[src/rtl/csa_sum_pipe_if.sv]
// Beat interface for csa_sum_pipe: operand/tag input channel plus result channel.
// The master drives operands and out_ready; the slave (the pipeline) drives results.
interface csa_sum_pipe_if #(
    parameter int unsigned WIDTH = 4,
    parameter int unsigned ACC_W = 8
);
    logic [WIDTH-1:0] a;
    logic [WIDTH-1:0] b;
    logic [WIDTH-1:0] c;
    logic             mode;
    logic             first;
    logic             in_valid;
    logic             in_ready;
    logic [ACC_W-1:0] out_data;
    logic             out_ovf;
    logic             out_valid;
    logic             out_ready;

    modport master (
        output a, b, c, mode, first, in_valid, out_ready,
        input  in_ready, out_data, out_ovf, out_valid
    );

    modport slave (
        input  a, b, c, mode, first, in_valid, out_ready,
        output in_ready, out_data, out_ovf, out_valid
    );
endinterface

[src/rtl/csa_sum_pipe.sv]
// Two-stage carry-save three-operand adder with an optional saturating accumulator.
// Stage 1 holds the carry-save pair; stage 2 resolves it and updates the accumulator.
// A stalled output freezes the whole pipe, so in_ready is simply the absence of a stall.
module csa_sum_pipe #(
    parameter int unsigned WIDTH = 4,
    parameter int unsigned ACC_W = 8
) (
    input logic          clk,
    input logic          rst,
    csa_sum_pipe_if.slave bus
);
    localparam int unsigned SumW = WIDTH + 2;
    localparam logic [ACC_W-1:0] AccMax = '1;

    // Stage 1 state
    logic             s1_valid_q;
    logic [WIDTH-1:0] s1_s_q;
    logic [WIDTH-1:0] s1_cs_q;
    logic             s1_mode_q;
    logic             s1_first_q;

    // Stage 2 / output state
    logic             out_valid_q;
    logic [ACC_W-1:0] out_data_q;
    logic [ACC_W-1:0] acc_q;
    logic             ovf_q;

    // Next-state values for stage 2
    logic [SumW-1:0]  sum;
    logic [ACC_W:0]   acc_sum;
    logic [ACC_W-1:0] acc_d;
    logic             ovf_d;
    logic [ACC_W-1:0] data_d;

    logic stall;

    assign stall         = out_valid_q && !bus.out_ready;
    assign bus.in_ready  = !stall;
    assign bus.out_valid = out_valid_q;
    assign bus.out_data  = out_data_q;
    // ovf only changes when a beat enters the output register, so the live flag
    // always matches the beat being presented.
    assign bus.out_ovf   = ovf_q;

    // Stage 1: capture the bitwise carry-save pair and tags of an accepted beat.
    always_ff @(posedge clk) begin
        if (rst) begin
            s1_valid_q <= 1'b0;
            s1_s_q     <= '0;
            s1_cs_q    <= '0;
            s1_mode_q  <= 1'b0;
            s1_first_q <= 1'b0;
        end else if (!stall) begin
            s1_valid_q <= bus.in_valid;
            if (bus.in_valid) begin
                s1_s_q     <= bus.a ^ bus.b ^ bus.c;
                s1_cs_q    <= (bus.a & bus.b) | (bus.a & bus.c) | (bus.b & bus.c);
                s1_mode_q  <= bus.mode;
                s1_first_q <= bus.first;
            end
        end
    end

    // Stage 2 next state: resolve the carry-save pair and apply the beat's mode.
    always_comb begin
        sum     = SumW'(s1_s_q) + (SumW'(s1_cs_q) << 1);
        acc_sum = {1'b0, acc_q} + (ACC_W + 1)'(sum);
        acc_d   = acc_q;
        ovf_d   = ovf_q;
        data_d  = ACC_W'(sum);
        if (s1_mode_q) begin
            if (s1_first_q) begin
                acc_d = ACC_W'(sum);
                ovf_d = 1'b0;
            end else if (acc_sum[ACC_W]) begin
                acc_d = AccMax;
                ovf_d = 1'b1;
            end else begin
                acc_d = acc_sum[ACC_W-1:0];
            end
            data_d = acc_d;
        end
    end

    // Stage 2 register: the accumulator moves only when a beat enters the output.
    always_ff @(posedge clk) begin
        if (rst) begin
            out_valid_q <= 1'b0;
            out_data_q  <= '0;
            acc_q       <= '0;
            ovf_q       <= 1'b0;
        end else if (!stall) begin
            out_valid_q <= s1_valid_q;
            if (s1_valid_q) begin
                out_data_q <= data_d;
                acc_q      <= acc_d;
                ovf_q      <= ovf_d;
            end
        end
    end
endmodule

[src/flat_wrapper.sv]
// flat-port wrapper written by rule: the top's interface ports become plain ports
module csa_sum_pipe_flat 
#(
    parameter int unsigned WIDTH = 4,
    parameter int unsigned ACC_W = 8
)
  (clk, rst, bus_a, bus_b, bus_c, bus_mode, bus_first, bus_in_valid, bus_out_ready, bus_in_ready, bus_out_data, bus_out_ovf, bus_out_valid);
  csa_sum_pipe_if #(.WIDTH(WIDTH), .ACC_W(ACC_W)) bus_i ();
  input logic clk;
  input logic rst;
  input wire logic [$bits(bus_i.a)-1:0] bus_a;
  input wire logic [$bits(bus_i.b)-1:0] bus_b;
  input wire logic [$bits(bus_i.c)-1:0] bus_c;
  input wire logic [$bits(bus_i.mode)-1:0] bus_mode;
  input wire logic [$bits(bus_i.first)-1:0] bus_first;
  input wire logic [$bits(bus_i.in_valid)-1:0] bus_in_valid;
  input wire logic [$bits(bus_i.out_ready)-1:0] bus_out_ready;
  output wire logic [$bits(bus_i.in_ready)-1:0] bus_in_ready;
  output wire logic [$bits(bus_i.out_data)-1:0] bus_out_data;
  output wire logic [$bits(bus_i.out_ovf)-1:0] bus_out_ovf;
  output wire logic [$bits(bus_i.out_valid)-1:0] bus_out_valid;
  assign bus_i.a = bus_a;
  assign bus_i.b = bus_b;
  assign bus_i.c = bus_c;
  assign bus_i.mode = bus_mode;
  assign bus_i.first = bus_first;
  assign bus_i.in_valid = bus_in_valid;
  assign bus_i.out_ready = bus_out_ready;
  assign bus_in_ready = bus_i.in_ready;
  assign bus_out_data = bus_i.out_data;
  assign bus_out_ovf = bus_i.out_ovf;
  assign bus_out_valid = bus_i.out_valid;
  csa_sum_pipe #(.WIDTH(WIDTH), .ACC_W(ACC_W)) u_core (.clk(clk), .rst(rst), .bus(bus_i));
endmodule
[config.mk]
export PLATFORM = ihp-sg13g2
export DESIGN_NAME = csa_sum_pipe_flat
export DESIGN_NICKNAME = d
export VERILOG_FILES = /design/src/rtl/csa_sum_pipe_if.sv /design/src/rtl/csa_sum_pipe.sv /design/src/flat_wrapper.sv
export SDC_FILE = /design/constraint.sdc
export NUM_CORES = 1
export LEC_CHECK = 0
export CORE_MARGIN = 24
export CORE_UTILIZATION = 55
export CTS_CLUSTER_DIAMETER = 30
export DETAILED_ROUTE_END_ITERATION = 8
export DONT_BUFFER_PORTS = 1
export PLACE_DENSITY = 0.72
export SLEW_MARGIN = 10
export SYNTH_ARGS = -nofsm -noshare
export SYNTH_HDL_FRONTEND = slang
export SYNTH_SLANG_ARGS = --single-unit
[constraint.sdc]
create_clock -name clk -period 4.48 [get_ports clk]
set_clock_uncertainty 0.1 [all_clocks]
set_input_delay 0.672 -clock clk [delete_from_list [all_inputs] [get_ports clk]]
set_output_delay 0.672 -clock clk [all_outputs]
set_load 0.02 [all_outputs]
---- Word level (Yosys, flattened, before mapping) ----
Cells that the tools add are included.
storage, ports and cells
  register bits ........................... 29
  input port bits ......................... 18
  output and inout bits ................... 11
  logic and storage cells ................. 32
cells by class
  $add $sub $neg .......................... 2
  muxes and demuxes ....................... 5
  bitwise operators ....................... 8
  reduce and logical (&&, ||, !) cells .... 8
operator list
  operator                                count
  8-bit two-way mux                       3
  4-bit bitwise AND                       3
  8-bit by 6-bit adder with 9-bit output  1
  4-bit bitwise OR                        2
  4-bit XOR                               2
  4-bit by 5-bit adder with 6-bit output  1
  2-bit AND reduction                     2
  4-bit AND reduction                     1
  3-bit AND reduction                     1
  1-bit zero test                         2
  1-bit two-way mux                       2
  2-bit nonzero test                      1
  1-bit logical AND                       1
  1-bit inverter                          1

---- Logic depth before layout (Yosys ltp) ----
Gate-level depths: netlist of run 1.
  depth after elaboration ................. 5
  mapped depth ............................ 11
  mapped depth without buffers ............ 9

---- Worst setup path after synthesis of run 1 ----
Ideal clock, no wire load.
  kind .................................... register to register
  start point ............................. reg u_core.s1_s_q[2]
  end point ............................... reg u_core.out_data_q[5] (netlist: u_core.bus.out_data[5])
  setup time .............................. 138 ps
  arrival ................................. 1550 ps
  data required time ...................... 4242 ps
  path slack .............................. 2692 ps
  cell stages (with the launch flop) ...... 11
  cells stage by stage .................... dfrbpq_1 -> xor2_1 -> xnor2_1 -> nand3b_1 -> and2_1 -> a221oi_1 -> buf_2 -> mux2_1 -> nand3_1 -> mux2_1 -> a221oi_1
on the way
  word-level cells in the longest chain between the ends .. 5
ends and longest elaborated chain
  element                                   line                text
  start: declaration                        csa_sum_pipe.sv:17  logic [WIDTH-1:0] s1_s_q;
  start signal: assignment                  csa_sum_pipe.sv:56  s1_s_q <= bus.a ^ bus.b ^ bus.c;
  4-bit by 5-bit adder with 6-bit output *  csa_sum_pipe.sv:66  sum = SumW'(s1_s_q) + (SumW'(s1_cs_q) << 1);
  8-bit by 6-bit adder with 9-bit output    csa_sum_pipe.sv:67  acc_sum = {1'b0, acc_q} + (ACC_W + 1)'(sum);
  8-bit two-way mux                         csa_sum_pipe.sv:75  end else if (acc_sum[ACC_W]) begin
  8-bit two-way mux                         csa_sum_pipe.sv:72  if (s1_first_q) begin
  8-bit two-way mux *                       csa_sum_pipe.sv:71  if (s1_mode_q) begin
  end signal: assignment                    csa_sum_pipe.sv:95  out_data_q <= data_d;
  end: declaration                          csa_sum_pipe.sv:24  logic [ACC_W-1:0] out_data_q;
Every way passes the cells marked *; elsewhere a longest branch is shown, timed or not.
A chain may end at the register's enable or synchronous reset.

---- Worst setup path after layout of run 1 ----
  start point ............................. reg u_core.s1_cs_q[1]
  end point ............................... reg u_core.acc_q[1]
on the way
  word-level cells in the longest chain between the ends .. 4
ends and longest elaborated chain
  element                                 line                text
  start: declaration                      csa_sum_pipe.sv:18  logic [WIDTH-1:0] s1_cs_q;
  start signal: assignment                csa_sum_pipe.sv:57  s1_cs_q <= (bus.a & bus.b) | (bus.a & bus.c) | (bus.b & bus.c);
  4-bit by 5-bit adder with 6-bit output  csa_sum_pipe.sv:66
  8-bit by 6-bit adder with 9-bit output  csa_sum_pipe.sv:67
  8-bit two-way mux                       csa_sum_pipe.sv:75
  8-bit two-way mux                       csa_sum_pipe.sv:72
  end signal: assignment                  csa_sum_pipe.sv:90  acc_q <= '0;
  end signal: assignment                  csa_sum_pipe.sv:96  acc_q <= acc_d;
  end: declaration                        csa_sum_pipe.sv:25  logic [ACC_W-1:0] acc_q;
No other way between the ends.

==> flow_summary.toml, run 1 <==
[global_route]
grt_overflow = 0
grt_pass1_vias = 1761
antenna_found_initial = 0
globalRoutemetal4Util = 0
top_usage_layer = "Metal2"
gr-usage-all-layers = 0.0553
grt_first_pass_wirelength_um = 10000
metal3_usage = 0.0929
grt_max_degree = 28
use_metal2 = 0.133

[timing]
rsz0062_at_grt = "no"
worst_slew_pin_slew_ns = 0.516
setup_viol = 0
hold_violations = 0
period_needed_ns = 2.38
maxSlewHeadroom = 0.794
drv_fanout = 0
slew_violations = 0
tns_ns = 0
clock.fmax_ghz = 0.420
fin_crit_sh = 0.531

[min_path]
hold_path_class = "reg -> reg"
hold_end = "u_core.s1_s_q[3]$_SDFFE_PP0P_"
hold_depth = 2
hp-start = "u_core.s1_s_q[3]$_SDFFE_PP0P_"

[route]
drc = 0
drt_iter0_drc = 110
ant_nets = 0
vias_per_cell = 5.97
wl_per_cell_um = 21.2
num_vias = 1724
drtPass1Iterations = 4
drt_wl_total_um = 6120

[pwr]
power.leakage_nw = 146
vdd_drop_max_mv = 2.69
power_density_nw_per_um2 = 144

[layout]
area_growth_pct = 9.08
final_util = 0.644
fin_nets = 306
diodes = 0
fin_cells = 289
layout-drive-gt1-share = 0.0346
final_cell_mix = "34 x nand2_1, 29 x dfrbpq_1, 29 x tiehi, 24 x a21oi_1, 20 x o21ai_1"
final_common_cell = "nand2_1"
fillers = 332
finalInstanceArea_um2 = 3900

[cts]
clock_latency_ns = 0.22
numClockSinks = 29
cts_tree = "done"
path_clk_slew_ns = 0.04
cts_hold_buf = 0
htree_levels = 3
cts_inserted_buffers = 9
clockBufferDepth = 2
cts_root_buffer = "buf_4"
ctsResizeCount = 0
post-cts-setup-buffers = 0

[floorplan]
ios = 29
die-area_um2 = 16500
die_width_um = 129
rows = 20
dieHeight_um = 129
start_util = 0.590
core_area_um2 = 6060
tap_cells = 0

[placement]
place.detailed.hpwl_um = 4810
placed_area_um2 = 3750
gp_congestion = 0.505
numPortBuffers = 0
dp.cells = 277

[synth]
synth_top_area_frac = 0.397
netlist_area_um2 = 3580
yosys.area_share.simple = 0.250
muxShareOfSynthArea = 0.0406
synthTopCellsByArea = "dfrbpq_1 40%, nand2_1 6.9%, a21oi_1 6.1%"
syn_area_per_cell_um2 = 14.2
yosysWarnings = 1
synth-xor-area-share = 0.0690
yosys.area.top_type = "dfrbpq_1"
syn_inst = 252
synth-seq-cells = 29
yosysUniqueCellTypes = 27
yosysSeqAreaShare = 0.397
synth_comb_area_leader = "simple AND/OR/NAND/NOR gates"
synth_compound_area_frac = 0.198

[critical_path]
r2r-start = "u_core.s1_cs_q[1]$_SDFFE_PP0P_"
path_class = "reg -> reg"
crit_fanout = 6
rr_endpoint = "u_core.acc_q[1]$_SDFFE_PP0P_"
cp-start-kind = "register"
required_ns = 4.48
crit_arrival_ns = 2.38
cp-end-kind = "register"
ff2ff_setup_slack_ns = 2.10
r2r_cells = 10

[flow_run]
timing.max_cap.violations = 0

[status]
status = "finished clean"
critical path: stages, from the launching register on:
cell      delay [ns]
dfrbpq_1        0.23
xor2_1          0.18
xnor2_1         0.19
nand3b_1        0.20
and2_1          0.12
a221oi_1        0.45
a21o_1          0.30
buf_1           0.16
a21oi_1         0.06
nor4_1          0.17
or2_1           0.12
flip-flops by register name (all words and copies together) (netlist names), 4 cells and up:
signal,count
u_core.s1_cs_q,4
u_core.acc_q,8
u_core.bus.out_data,8
u_core.s1_s_q,4
how the worst max path moves through the flow:
| stage | depth (start not counted) | end | start | slack (ns) |
|---|---|---|---|---|
| floorplan | 10 | u_core.bus.out_data[5]$_SDFFE_PP0P_ | u_core.s1_s_q[2]$_SDFFE_PP0P_ | 2.69 |
| global placement | 10 | u_core.acc_q[1]$_SDFFE_PP0P_ | u_core.s1_cs_q[1]$_SDFFE_PP0P_ | 2.27 |
| detailed placement | 10 | u_core.bus.out_data[1]$_SDFFE_PP0P_ | u_core.s1_cs_q[1]$_SDFFE_PP0P_ | 2.14 |
| CTS | 10 | u_core.bus.out_data[0]$_SDFFE_PP0P_ | u_core.s1_cs_q[1]$_SDFFE_PP0P_ | 2.13 |
| global route | 10 | u_core.bus.out_data[0]$_SDFFE_PP0P_ | u_core.s1_cs_q[1]$_SDFFE_PP0P_ | 1.86 |
| finish | 10 | u_core.acc_q[1]$_SDFFE_PP0P_ | u_core.s1_cs_q[1]$_SDFFE_PP0P_ | 2.10 |
synthesized netlist by cell type (all sizes together):
cell	number
nand2	34
dfrbpq	29
a21oi	25
o21ai	20
nor2	16
xnor2	14
buf	12
inv	12
a221oi	10
nor3	10
a22oi	9
and2	9
mux2	8
nand2b	8
nor2b	7
nand3	6
a21o	4
nor4	4
or2	4
or3	3
xor2	3
nand3b	2
and3	1
nand4	1
tiehi	1
stage by stage:
stage	setup slack (ns)	hold slack [ns]	power, mW
3_3_place_gp	2.27	0.196	0.430
5_1_grt	1.86	0.244	0.589
2_1_floorplan	2.69	0.183	0.421
3_5_place_dp	2.14	0.200	0.430
4_1_cts	2.13	0.211	0.568
6_report	2.10	0.209	0.562
routing by layer:
metal	routed length (um)	vias up
Metal1	-	947
Metal5	0	-
Metal3	2910	34
Metal2	3030	743
Metal4	176	0
final cells by class:
class / count / area (um2) / area share
clock buffers: 9 / 131 / 0.0335
clock inverters: 3 / 16.3 / 0.00419
inverters: 12 / 65.3 / 0.0167
multi-input cells: 198 / 1990 / 0.511
flip-flops and latches: 29 / 1420 / 0.364
tie cells: 29 / 210 / 0.0540
repair buffers: 9 / 65.3 / 0.0167
logic make-up (layout without fill, tap and decap cells):
family,Yosys count,count (layout)
xor gates and xnor gates,17,17
DFF,29,29
other,1,29
and+or+nand+nor,105,105
AOI/OAI and AO/OA,68,68
buffers and inverters,24,33
muxes,8,8
power breakdown:
part	internal (mW)	total, mW	switching [mW]
combinational	0.0233	0.0554	0.0321
sequential	0.363	0.372	0.00868
clock	0.0751	0.135	0.0598
Power figures use the tool's default switching activity.
==> run 2, diff against run 1 <==
--- a/config.mk
+++ b/config.mk
@@ -10,7 +10,7 @@
 export CTS_CLUSTER_DIAMETER = 30
 export DETAILED_ROUTE_END_ITERATION = 8
 export DONT_BUFFER_PORTS = 1
-export PLACE_DENSITY = 0.72
+export PLACE_DENSITY = 0.75
 export SLEW_MARGIN = 10
 export SYNTH_ARGS = -nofsm -noshare
 export SYNTH_HDL_FRONTEND = slang
==> constraint.sdc (replaced) <==
create_clock -name clk -period 2 [get_ports clk]
set_clock_uncertainty 0.1 [all_clocks]
set_input_delay 0.3 -clock clk [delete_from_list [all_inputs] [get_ports clk]]
set_output_delay 0.3 -clock clk [all_outputs]
set_load 0.02 [all_outputs]
==> flow_summary.toml, run 2 (synthesis results as in run 1) <==
[layout]
final_common_cell = "nand2_1"
layout-drive-gt1-share = 0.0465
multi_input_area_um2 = 1990
ff_latch_area_um2 = 1420
fillers = 326
area_growth_pct = 11.7
diodes = 0
final_cell_mix = "34 x nand2_1, 29 x dfrbpq_1, 29 x tiehi, 24 x a21oi_1, 20 x o21ai_1"
fin_nets = 318

[route]
num_vias = 1829
metal4_length_um = 176
drt_wl_total_um = 6300
drt_iter0_drc = 150
ant_nets = 0
wl_metal2_um = 3130
wl_per_cell_um = 20.9
drtPass1Iterations = 4
dr_wl_metal3_um = 3000
vias_per_cell = 6.08
drc = 0

[placement]
place.detailed.hpwl_um = 4780
numPortBuffers = 0
gp_congestion = 0.516
dpl_worst_slack_ns = 0.0572

[timing]
maxSlewHeadroom = 0.898
tns_ns = 0
fin_crit_sh = 0.941
rsz0062_at_grt = "no"
drv_fanout = 0
fin_ws_ns = 0.117
worst_slew_pin_slew_ns = 0.256
slew_violations = 0
setup_viol = 0
hold_violations = 0
period_needed_ns = 1.88
clock.fmax_ghz = 0.531

[floorplan]
core_area_um2 = 6060
die_width_um = 129
start_util = 0.590
tap_cells = 0
die-area_um2 = 16500
ios = 29
rows = 20
dieHeight_um = 129

[cts]
cts_root_buffer = "buf_4"
numClockSinks = 29
htree_levels = 3
cts_hold_buf = 0
clockBufferDepth = 2
clock_latency_ns = 0.22
cts_inserted_buffers = 9
path_clk_slew_ns = 0.04
cts_tree = "done"

[global_route]
grt_pass1_vias = 1826
grt_overflow = 0
gr-usage-all-layers = 0.0578
antenna_found_initial = 0
grt_max_degree = 28
grt_first_pass_wirelength_um = 10600

[critical_path]
crit_fanout = 8
ff2ff_setup_slack_ns = 0.12
crit_path_start = "u_core.s1_cs_q[0]$_SDFFE_PP0P_"
cp-start-kind = "register"
crit_arrival_ns = 1.88
r2r-start = "u_core.s1_cs_q[0]$_SDFFE_PP0P_"
r2r_cells = 10
cp-end-kind = "register"
crit_end = "u_core.bus.out_data[0]$_SDFFE_PP0P_"
rr_endpoint = "u_core.bus.out_data[0]$_SDFFE_PP0P_"
path_class = "reg -> reg"
required_ns = 2.00

[status]
status = "finished clean"

[pwr]
vdd_drop_max_mv = 4.63
power.leakage_nw = 142
power_density_nw_per_um2 = 320

[flow_run]
timing.max_cap.violations = 0

[min_path]
hp-start = "rst"
hold_path_class = "in -> reg"
[run 2: cell count changes in the layout (fill, tap and decap cells not counted)]
cell / delta
buf_2: +4
buf_1: +8
[run 2: per-stage QoR]
stage / total power [mW] / cell area (um2) / std cells / hold slack, ns / util
2_1_floorplan: 0.944 / 3780 / 280 / 0.183 / -
3_3_place_gp: 0.966 / 3820 / 285 / 0.194 / 0.630
3_5_place_dp: 0.968 / 3820 / 285 / 0.196 / 0.630
4_1_cts: 1.28 / 3960 / 297 / 0.0281 / 0.654
5_1_grt: 1.34 / 4000 / 301 / 0.0124 / 0.659
6_report: 1.28 / 4000 / 301 / 0.0300 / 0.659
[run 2: metal layers]
metal	up-vias	track usage	share of wire
Metal3	28	0.0973	0.48
Metal1	967	-	-
Metal4	0	0	0.028
Metal5	-	0	0
Metal2	834	0.139	0.50
[run 2: cell type report]
cell class	instances	share of cell area
clock inverters	3	0.00409
flip-flops and latches	29	0.356
clock buffers	9	0.0327
inverters	12	0.0163
multi-input cells	198	0.499
tie cells	29	0.0527
repair buffers	21	0.0400
[run 2: power breakdown]
group	switching (mW)	internal (mW)
clock network	0.145	0.169
registers	0.0184	0.813
logic	0.0764	0.0560
[run 2: critical path: stages (launching register included)]
cell      delay (ns)
dfrbpq_1        0.22
a22oi_1         0.14
or3_1           0.16
nand3_1         0.22
a21o_1          0.18
nor2b_1         0.09
a21o_1          0.14
buf_2           0.13
or3_1           0.16
a221oi_1        0.15
nor3_1          0.07
[run 2: how the worst min path moves through the flow]
stage / cells after the start / slack, ns / to
global placement: 2 / 0.19 / u_core.s1_s_q[3]$_SDFFE_PP0P_
CTS: 1 / 0.03 / u_core.s1_s_q[0]$_SDFFE_PP0P_
finish: 1 / 0.03 / u_core.s1_s_q[3]$_SDFFE_PP0P_
floorplan: 2 / 0.18 / u_core.s1_s_q[3]$_SDFFE_PP0P_
global route: 1 / 0.01 / u_core.bus.out_valid$_SDFFE_PP0N_
detailed placement: 2 / 0.20 / u_core.s1_s_q[3]$_SDFFE_PP0P_
[run 2: repair_timing]
| action | CTS | global route |
|---|---|---|
| endpoints found under the setup margin | 0 | 5 |
| resized for setup | 0 | 1 |
| setup buffers | 0 | 4 |
| hold endpoints to repair | 0 | 0 |
==> run 3, diff against run 2 <==
--- a/config.mk
+++ b/config.mk
@@ -10,6 +10,7 @@
 export CTS_CLUSTER_DIAMETER = 30
 export DETAILED_ROUTE_END_ITERATION = 8
 export DONT_BUFFER_PORTS = 1
+export MAX_ROUTING_LAYER = Metal4
 export PLACE_DENSITY = 0.75
 export SLEW_MARGIN = 10
 export SYNTH_ARGS = -nofsm -noshare
==> flow_summary.toml, run 3 (synthesis results as in run 1) <==
[min_path]
hp-start = "rst"
hold_path_class = "in -> reg"

[critical_path]
required_ns = 2.00
cp-end-kind = "register"
r2r-start = "u_core.s1_cs_q[0]$_SDFFE_PP0P_"
crit_path_start = "u_core.s1_cs_q[0]$_SDFFE_PP0P_"
path_class = "reg -> reg"
crit_fanout = 8
cp-start-kind = "register"
crit_arrival_ns = 1.89

[route]
vias_per_cell = 6.06
drc = 0
wl_metal2_um = 3130
num_vias = 1824
drt_iter0_drc = 129
dr_wl_metal3_um = 2990
ant_nets = 0
drt_wl_total_um = 6320
drtPass1Iterations = 4
metal4_length_um = 191
wl_per_cell_um = 21.0
top_layer_used = "Metal4"

[layout]
ff_latch_area_um2 = 1420
fin_nets = 318
multi_input_area_um2 = 1990
final_cell_mix = "34 x nand2_1, 29 x dfrbpq_1, 29 x tiehi, 24 x a21oi_1, 20 x o21ai_1"
layout-drive-gt1-share = 0.0465
diodes = 0
fillers = 326
final_util = 0.659
finalInstanceArea_um2 = 4000
area_growth_pct = 11.7
final_common_cell = "nand2_1"

[global_route]
grt_pass1_vias = 1834
grt_max_degree = 28
gr-usage-all-layers = 0.0802
grt_first_pass_wirelength_um = 10600
antenna_found_initial = 0
grt_overflow = 0

[cts]
htree_levels = 3
cts_root_buffer = "buf_4"
clock_latency_ns = 0.22
path_clk_slew_ns = 0.04
cts_tree = "done"
cts_inserted_buffers = 9
cts_hold_buf = 0
numClockSinks = 29
clockBufferDepth = 2

[floorplan]
dieHeight_um = 129
tap_cells = 0
start_util = 0.590
ios = 29
die-area_um2 = 16500
rows = 20
core_area_um2 = 6060
die_width_um = 129

[timing]
maxSlewHeadroom = 0.898
slew_violations = 0
fin_ws_ns = 0.109
hold_violations = 0
clock.fmax_ghz = 0.529
rsz0062_at_grt = "no"
worst_slew_pin_slew_ns = 0.256
fin_crit_sh = 0.946
drv_fanout = 0
setup_viol = 0
tns_ns = 0
period_needed_ns = 1.89

[placement]
dpl_worst_slack_ns = 0.0572
placed_area_um2 = 3820
numPortBuffers = 0
place.detailed.hpwl_um = 4780
gp_congestion = 0.644

[status]
status = "finished clean"

[pwr]
power_switching_mw = 0.238
comb_power_share = 0.104
p_int_mw = 1.04
power.leakage_nw = 142
swShare = 0.187
power_frac_seq = 0.652
power_density_nw_per_um2 = 319
vdd_drop_max_mv = 4.63
clkPwrFrac = 0.244

[flow_run]
timing.max_cap.violations = 0
## run 3: metrics by stage
stage	hold slack (ns)	power (mW)	instances
final	0.0292	1.28	301
after CTS	0.0281	1.28	297
after floorplan	0.183	0.944	280
after global placement	0.194	0.966	285
after detailed placement	0.196	0.968	285
after global routing	0.0140	1.33	301
## run 3: critical path, stage by stage (launching register included)
cell      delay (ns)
dfrbpq_1        0.22
a22oi_1         0.14
or3_1           0.17
nand3_1         0.22
a21o_1          0.19
nor2b_1         0.09
a21o_1          0.14
buf_2           0.13
or3_1           0.16
a221oi_1        0.15
nor3_1          0.07
## run 3: routing by layer
layer / global-route usage / up-vias
Metal3: 0.0959 / 38
Metal2: 0.140 / 820
Metal5: - / -
Metal4: 0 / 0
Metal1: - / 966
## run 3: power by group through the flow
stage	registers (mW)	clock network, mW	logic, mW
floorplan	0.836	0	0.108
global placement	0.840	0	0.126
detailed placement	0.841	0	0.127
CTS	0.832	0.320	0.128
global route	0.834	0.349	0.151
finish	0.832	0.312	0.132
## run 3: timing repair
action / in CTS / in global routing
gates resized for setup: 0 / 1
setup buffers: 0 / 4
endpoints found under the setup margin: 0 / 5
## run 3: cell type report
type                    count  share of cell area
inverters                  12              0.0163
flip-flops and latches     29               0.356
repair buffers             21              0.0400
multi-input cells         198               0.499
clock inverters             3             0.00409
tie cells                  29              0.0527
clock buffers               9              0.0327
## run 3: final timing paths
check	endpoint	slack, ns	cells after the start
worst max-delay path	u_core.bus.out_data[0]$_SDFFE_PP0P_	0.11	10
worst min-delay path	u_core.s1_s_q[3]$_SDFFE_PP0P_	0.03	1
worst max register to register	u_core.bus.out_data[0]$_SDFFE_PP0P_	0.11	10
worst min register to register	u_core.s1_s_q[3]$_SDFFE_PP0P_	0.21	2
